===== config.mk =====
export PLATFORM = asap7
export DESIGN_NAME = cdb_arbiter_rr
export DESIGN_NICKNAME = d
export VERILOG_FILES = /design/src/rtl/cdb_arbiter_rr_pkg.sv /design/src/rtl/cdb_arbiter_rr_fifo.sv /design/src/rtl/cdb_arbiter_rr.sv
export SDC_FILE = /design/constraint.sdc
export NUM_CORES = 2
export LEC_CHECK = 0
export BUFFER_PORTS_ARGS = -buffer_cell BUFx2_ASAP7_75t_R
export CORE_ASPECT_RATIO = 0.9
export CORE_MARGIN = 1
export CORE_UTILIZATION = 35
export CORNER = TC
export DETAILED_ROUTE_END_ITERATION = 8
export GPL_TIMING_DRIVEN = 0
export PLACE_DENSITY = 0.56
export SYNTH_ARGS = -nofsm -noshare
export SYNTH_HDL_FRONTEND = slang
export SYNTH_SLANG_ARGS = --single-unit

===== constraint.sdc =====
# times in ps, capacitances in fF
create_clock -name clock -period 1830 [get_ports clock]
set_clock_uncertainty 5 [all_clocks]
set_input_delay 0 -clock clock [delete_from_list [all_inputs] [get_ports clock]]
set_output_delay 0 -clock clock [all_outputs]
set_load 10 [all_outputs]

===== src/rtl/cdb_arbiter_rr_pkg.sv =====
// Shared CDB definitions: functional-unit mix, default widths and packet types.
package sys_defs;

    localparam int NUM_FU_ALU  = 4;
    localparam int NUM_FU_MULT = 2;
    localparam int NUM_FU_LOAD = 2;
    localparam int N           = 3;

    localparam int NUM_REQ_DEF   = NUM_FU_ALU + NUM_FU_MULT + NUM_FU_LOAD;
    localparam int PRF_IDX_W_DEF = 6;
    localparam int ROB_IDX_W_DEF = 5;
    localparam int DATA_W_DEF    = 32;

    typedef struct packed {
        logic [PRF_IDX_W_DEF-1:0] prf_idx;
        logic [ROB_IDX_W_DEF-1:0] rob_idx;
        logic [DATA_W_DEF-1:0]    value;
    } FU_REQ_PACKET;

    typedef struct packed {
        logic                     valid;
        logic [PRF_IDX_W_DEF-1:0] prf_idx;
        logic [ROB_IDX_W_DEF-1:0] rob_idx;
        logic [DATA_W_DEF-1:0]    value;
    } CDB_LANE_PACKET;

    // Index width that stays legal (>= 1 bit) for single-entry structures.
    function automatic int clog2_min1(input int v);
        return (v > 1) ? $clog2(v) : 1;
    endfunction

endpackage


===== src/rtl/cdb_arbiter_rr_fifo.sv =====
// cdb_req_fifo: private holding FIFO for one FU result port; ready is decoded
// from the registered count only, so a same-cycle pop never frees a slot early.
module cdb_req_fifo
    import sys_defs::*;
#(
    parameter int  DEPTH = 2,
    parameter type pkt_t = FU_REQ_PACKET,
    localparam int CNT_W = $clog2(DEPTH + 1)
) (
    input  logic             clock,
    input  logic             reset,
    input  logic             flush_i,
    input  logic             push_i,
    input  pkt_t             push_data_i,
    input  logic             pop_i,
    output pkt_t             head_o,
    output logic [CNT_W-1:0] count_o,
    output logic             ready_o
);

    localparam int PTR_W = clog2_min1(DEPTH);

    pkt_t             mem_q [DEPTH];
    logic [PTR_W-1:0] wr_ptr_q, wr_ptr_d;
    logic [PTR_W-1:0] rd_ptr_q, rd_ptr_d;
    logic [CNT_W-1:0] count_q, count_d;
    logic             do_push, do_pop;

    assign ready_o = (count_q < CNT_W'(DEPTH));
    assign do_push = push_i & ready_o & ~flush_i;
    assign do_pop  = pop_i & (count_q != '0) & ~flush_i;
    assign head_o  = mem_q[rd_ptr_q];
    assign count_o = count_q;

    // NOTE: every variable written here gets a default first, so no latch is inferred.
    always_comb begin
        wr_ptr_d = wr_ptr_q;
        rd_ptr_d = rd_ptr_q;
        count_d  = count_q;
        if (do_push) wr_ptr_d = (wr_ptr_q == PTR_W'(DEPTH - 1)) ? '0 : wr_ptr_q + 1'b1;
        if (do_pop)  rd_ptr_d = (rd_ptr_q == PTR_W'(DEPTH - 1)) ? '0 : rd_ptr_q + 1'b1;
        case ({do_push, do_pop})
            2'b10:   count_d = count_q + 1'b1;
            2'b01:   count_d = count_q - 1'b1;
            default: count_d = count_q;
        endcase
    end

    // NOTE: state registers use non-blocking assignments so all flops update together.
    always_ff @(posedge clock) begin
        if (reset || flush_i) begin
            wr_ptr_q <= '0;
            rd_ptr_q <= '0;
            count_q  <= '0;
        end else begin
            wr_ptr_q <= wr_ptr_d;
            rd_ptr_q <= rd_ptr_d;
            count_q  <= count_d;
        end
    end

    // NOTE: storage is deliberately not reset; count alone says which entries are live.
    always_ff @(posedge clock) begin
        if (do_push) mem_q[wr_ptr_q] <= push_data_i;
    end

endmodule


===== src/rtl/cdb_arbiter_rr.sv =====
// cdb_arbiter_rr: per-FU holding FIFOs feeding NUM_LANES registered CDB lanes.
// Default is rotating priority; defining CDB_AGE_PRIO_EN ranks heads by ROB age instead.
module cdb_arbiter_rr
    import sys_defs::*;
#(
    parameter int NUM_REQ   = NUM_REQ_DEF,
    parameter int NUM_LANES = N,
    parameter int DEPTH     = 2,
    parameter int PRF_IDX_W = PRF_IDX_W_DEF,
    parameter int ROB_IDX_W = ROB_IDX_W_DEF,
    parameter int DATA_W    = DATA_W_DEF
) (
    input  logic                           clock,
    input  logic                           reset,
    input  logic                           squash,
`ifdef CDB_AGE_PRIO_EN
    input  logic [ROB_IDX_W-1:0]           rob_head,
`endif
    input  logic [NUM_REQ-1:0]             req_valid,
    output logic [NUM_REQ-1:0]             req_ready,
    input  logic [NUM_REQ*PRF_IDX_W-1:0]   req_prf_idx,
    input  logic [NUM_REQ*ROB_IDX_W-1:0]   req_rob_idx,
    input  logic [NUM_REQ*DATA_W-1:0]      req_value,
    output logic [NUM_LANES-1:0]           cdb_valid,
    output logic [NUM_LANES*PRF_IDX_W-1:0] cdb_prf_idx,
    output logic [NUM_LANES*ROB_IDX_W-1:0] cdb_rob_idx,
    output logic [NUM_LANES*DATA_W-1:0]    cdb_value,
    output logic [NUM_REQ-1:0]             grant_debug
);

    typedef struct packed {
        logic [PRF_IDX_W-1:0] prf_idx;
        logic [ROB_IDX_W-1:0] rob_idx;
        logic [DATA_W-1:0]    value;
    } fu_req_t;

    typedef struct packed {
        logic                 valid;
        logic [PRF_IDX_W-1:0] prf_idx;
        logic [ROB_IDX_W-1:0] rob_idx;
        logic [DATA_W-1:0]    value;
    } cdb_lane_t;

    localparam int IDX_W = clog2_min1(NUM_REQ);
    localparam int CNT_W = $clog2(DEPTH + 1);

    fu_req_t          req_pkt [NUM_REQ];
    fu_req_t          head    [NUM_REQ];
    logic [CNT_W-1:0] count   [NUM_REQ];
    logic [NUM_REQ-1:0] nonempty;
    logic [NUM_REQ-1:0] grant;
    logic [NUM_REQ-1:0] avail;
    cdb_lane_t        lanes_d [NUM_LANES];
    cdb_lane_t        lanes_q [NUM_LANES];

    for (genvar gi = 0; gi < NUM_REQ; gi++) begin : g_req
        assign req_pkt[gi] = {req_prf_idx[gi*PRF_IDX_W +: PRF_IDX_W],
                              req_rob_idx[gi*ROB_IDX_W +: ROB_IDX_W],
                              req_value[gi*DATA_W +: DATA_W]};

        cdb_req_fifo #(.DEPTH(DEPTH), .pkt_t(fu_req_t)) u_fifo (
            .clock       (clock),
            .reset       (reset),
            .flush_i     (squash),
            .push_i      (req_valid[gi]),
            .push_data_i (req_pkt[gi]),
            .pop_i       (grant[gi]),
            .head_o      (head[gi]),
            .count_o     (count[gi]),
            .ready_o     (req_ready[gi])
        );

        assign nonempty[gi] = (count[gi] != '0);
    end

`ifdef CDB_AGE_PRIO_EN
    logic [ROB_IDX_W-1:0] age [NUM_REQ];
    logic [ROB_IDX_W-1:0] best_age;
    logic [IDX_W-1:0]     best_idx;
    logic                 best_found;

    // Each lane takes the oldest remaining head; strict '<' keeps ties on the lower index.
    always_comb begin
        avail      = nonempty;
        grant      = '0;
        best_age   = '0;
        best_idx   = '0;
        best_found = 1'b0;
        for (int k = 0; k < NUM_LANES; k++) lanes_d[k] = '0;
        for (int i = 0; i < NUM_REQ; i++) age[i] = head[i].rob_idx - rob_head;
        for (int k = 0; k < NUM_LANES; k++) begin
            best_found = 1'b0;
            best_idx   = '0;
            best_age   = '0;
            for (int i = 0; i < NUM_REQ; i++) begin
                if (avail[i] && (!best_found || age[i] < best_age)) begin
                    best_found = 1'b1;
                    best_idx   = IDX_W'(i);
                    best_age   = age[i];
                end
            end
            if (best_found) begin
                avail[best_idx] = 1'b0;
                grant[best_idx] = 1'b1;
                lanes_d[k]      = {1'b1, head[best_idx]};
            end
        end
    end
`else
    logic [IDX_W-1:0] rr_ptr_q, rr_ptr_d;
    logic [IDX_W:0]   scan;
    logic [IDX_W-1:0] idx, last_idx;
    logic             any_grant, lane_done;

    // Lane k takes the k-th non-empty head found scanning upward from rr_ptr.
    always_comb begin
        avail     = nonempty;
        grant     = '0;
        scan      = '0;
        idx       = '0;
        last_idx  = rr_ptr_q;
        any_grant = 1'b0;
        lane_done = 1'b0;
        for (int k = 0; k < NUM_LANES; k++) lanes_d[k] = '0;
        for (int k = 0; k < NUM_LANES; k++) begin
            lane_done = 1'b0;
            for (int off = 0; off < NUM_REQ; off++) begin
                scan = {1'b0, rr_ptr_q} + (IDX_W + 1)'(off);
                if (scan >= (IDX_W + 1)'(NUM_REQ)) scan = scan - (IDX_W + 1)'(NUM_REQ);
                idx = scan[IDX_W-1:0];
                if (!lane_done && avail[idx]) begin
                    lane_done  = 1'b1;
                    avail[idx] = 1'b0;
                    grant[idx] = 1'b1;
                    lanes_d[k] = {1'b1, head[idx]};
                    last_idx   = idx;
                    any_grant  = 1'b1;
                end
            end
        end
        rr_ptr_d = rr_ptr_q;
        if (any_grant) rr_ptr_d = (last_idx == IDX_W'(NUM_REQ - 1)) ? '0 : last_idx + 1'b1;
    end

    // Squash keeps the pointer so fairness survives a flush.
    always_ff @(posedge clock) begin
        if (reset)        rr_ptr_q <= '0;
        else if (!squash) rr_ptr_q <= rr_ptr_d;
    end
`endif

    always_ff @(posedge clock) begin
        for (int k = 0; k < NUM_LANES; k++) begin
            lanes_q[k] <= (reset || squash) ? '0 : lanes_d[k];
        end
    end

    for (genvar gk = 0; gk < NUM_LANES; gk++) begin : g_lane
        assign cdb_valid[gk]                          = lanes_q[gk].valid;
        assign cdb_prf_idx[gk*PRF_IDX_W +: PRF_IDX_W] = lanes_q[gk].prf_idx;
        assign cdb_rob_idx[gk*ROB_IDX_W +: ROB_IDX_W] = lanes_q[gk].rob_idx;
        assign cdb_value[gk*DATA_W +: DATA_W]         = lanes_q[gk].value;
    end

    assign grant_debug = (reset || squash) ? '0 : grant;

endmodule

==> flow_summary.yaml <==
logic_synthesis:
  ys_seq_area_share_pct: 29.07
  synth_top_cell_by_area: "DFFHQNx1"
  synth_cells: 7640
  yosysWarnings: 2
  yosys.cell_count.top_type: "AO21x1"
  syn_avg_cell_area_um2: 0.1133
  yosys_register_bits: 863
  synth_commonest_cells: "AO21x1 (1552), DFFHQNx1 (863), OA21x2 (831), AND2x2 (825), NOR2x1 (725)"
  synth_cell_types: 49
  async_flop_share_pct: 0
  synth_ff_type: "DFFHQNx1"
  netlist_top_cells_area: "DFFHQNx1 (29%), AO21x1 (16%), OA21x2 (9.8%), AND2x2 (8.3%), NOR2x1 (7.3%)"
  syn_nets: 7995
  synth.top_cell.area_share_pct: 29.07
  syn_area_um2: 865.8
setup_path:
  cp_max_fo: 10
  worstPathArrival_ps: 1444
  end_kind: "output pin"
  crit_type: "flop to output pin"
  worstPathRequired_ps: 1825
  startpoint_type: "flop"
  r2r_cells: 30
  rrSetupSlack_ps: 441
  crit_path_max_incr_delay_ps: 75
  reg2reg_from: "rr_ptr_q[0]"
  crit_slowest_cell: "AOI211x1"
global_route:
  globalRouteOverflowTotal: 0
  grt_usage_pct: 16.33
  grt_pass1_vias: 74080
  grt_pass1_wl_mm: 51.29
  grt_max_degree: 25
cts:
  cts_buffers: 50
  cts_buffer_depth: 3
  cts.sink_count: 863
  clkLatencyLatePin_ps: 107
  cts_tree: "done"
  h-tree-depth: 2
  clkTransAtPathRegs_ps: 16
  root_buffer: "BUFx16f"
  post-cts-setup-buffers: 0
sta:
  fin_crit_ps: 1449
  max_slew_margin_pct: 50.66
  setup_violations: 0
  finalSetupTns_ps: 0
  worst_slew_pin_slew_ps: 157.9
  max_freq_mhz: 690.2
  final_max_slew_viol_count: 0
  hold_viol_final: 0
  rsz0062_at_grt: "false"
  finalCritPeriodShare_pct: 79.17
  whs_ps: 3.457
pwr:
  powerDensity_mw_per_mm2: 4420
  p_leak_uw: 0.9895
  pwr-share-seq_pct: 18.1
  p_int_uw: 2819
  switchingPower_uw: 2182
  p_total_uw: 5002
  power_frac_clock_pct: 10.8
  power.share.switching_pct: 43.62
  comb_power_share_pct: 71.0
  ir_worst_vdd_mv: 1.563
placed_design:
  gp_congestion: 0.7919
  dp_hpwl_mm: 30.70
  place_inst: 8665
  port_buffers: 501
floorplanning:
  io_pins: 503
  die-area_mm2: 0.002677
  row_count: 174
  die_x_um: 54.43
  core_area_mm2: 0.002461
  initial_core_util_pct: 35.18
  dieHeight_um: 49.18
hold_path:
  holdPathEnd: "g_req[4].u_fifo.mem_q[0][37]"
  min_from: "req_prf_idx[24]"
  min_path_cells: 7
  holdCritPathClass: "primary input to flop"
layout:
  regArea_um2: 251.7
  syn_to_final_growth_pct: 30.71
  final_util_pct: 45.99
  nFillCells: 12750
  n_antenna_cell: 0
  multi_input_area_um2: 540.7
  drive_gt1_share_pct: 55.61
  finalNonFillerCells: 11290
  layout.nets: 11080
routing:
  via_count: 89860
  drtPass1Iterations: 6
  routed-wl-m4_mm: 7.249
  wl_m2_mm: 13.19
  drc: 0
  ant_nets: 0
  drt_wl_total_mm: 39.29
  drt_iter0_drc: 2067
  viasPerCell: 7.957
  m3WireLength_mm: 16.69
  wl_per_cell_um: 3.480
outcome:
  status: "completed"
job:
  drv_cap: 0
repair_timing:
| item | CTS | global route |
|---|---|---|
| hold buffers | 1755 | 780 |
| hold endpoints to repair | 780 | 276 |
| gates resized for setup | 0 | 0 |
stage by stage:
| step | area [um^2] | worst slack (ps) |
|---|---|---|
| 6_report | 1132 | 381.2 |
| 5_1_grt | 1132 | 371.0 |
| 4_1_cts | 1075 | 411.5 |
| 3_5_place_dp | 917.6 | 505.1 |
| 3_3_place_gp | 917.6 | 501.7 |
| 2_1_floorplan | 865.8 | 722.9 |
worst max path at each step:
stage,start,endpoint,slack (ps)
2_1_floorplan,g_req[3].u_fifo.count_o[1],flop,723
3_3_place_gp,rr_ptr_q[0],flop,502
3_5_place_dp,rr_ptr_q[0],flop,505
4_1_cts,rr_ptr_q[0],grant_debug[0],411
5_1_grt,rr_ptr_q[0],grant_debug[0],371
6_report,rr_ptr_q[0],grant_debug[0],381
cell usage in the layout, fill, tap and decap left out, drive strengths merged, types with 2 or more instances in the layout:
cell and instances:
BUF 3788, AOI21 31, AO31 9, AND4 40, OR2 358, AO32 58
NOR2 726, CKINVDC 7, OR3 68, NOR3 8, AO221 280, OA221 2
AOI221 23, OA31 9, NAND3 7, OA22 4, XOR2 9, NAND2 420
AND2 834, INV 534, AO21 1552, AO222 52, XNOR2 23, AO211 6
OAI21 16, OA21 831, AOI211 17, AO22 37, OA211 29, DFFHQN 863
OR4 31, AND3 73, OR5 7, AOI22 12
sequential cells by signal, indices dropped and copies added, names as in the netlist, named ones only:
register               cells
g_req.u_fifo.rd_ptr_q      8
lanes_q                  132
g_req.u_fifo.mem_q       688
rr_ptr_q                   3
g_req.u_fifo.wr_ptr_q      8
g_req.u_fifo.count_o      16
power by group through the flow:
stage | clock network (uW) | logic (uW) | registers, uW
after floorplan | 0 | 2580 | 913
after global placement | 0 | 3250 | 923
after detailed placement | 0 | 3260 | 924
after CTS | 540 | 3380 | 906
after global routing | 558 | 3590 | 915
final | 540 | 3550 | 908
critical path: cells and delay by family, from the launching register on:
| kind | cells | cell delay, ps |
|---|---|---|
| flip-flops | 1 | 65 |
| AO/OA/AOI/OAI | 15 | 723 |
| buffers and inverters | 7 | 192 |
| AND/OR/NAND/NOR | 8 | 338 |
layout make-up:
cell class / instances / area share (%)
repair buffers: 3036 / 19.56
flip-flops and latches: 863 / 22.24
inverters: 521 / 2.019
plain buffers: 680 / 4.471
clock inverters: 20 / 0.3517
well taps: 524 / 1.350
clock buffers: 72 / 2.235
multi-input cells: 5576 / 47.78
per-layer routing:
metal	track usage [%]	part of all wire [%]
M7	0.08623	0.061
M6	0.6655	0.55
M5	5.072	4.9
M4	10.87	18
M3	28.91	42
M2	35.64	34
logic make-up after synthesis:
| logic type | after synthesis | share of synthesized area, % |
|---|---|---|
| AOI/OAI and AO/OA | 2971 | 35.51 |
| and+or+nand+nor | 2573 | 26.35 |
| DFF | 863 | 29.07 |
| xor gates and xnor gates | 32 | 0.5928 |
| buffers and inverters | 1201 | 8.483 |
Power figures use the tool's default switching activity.
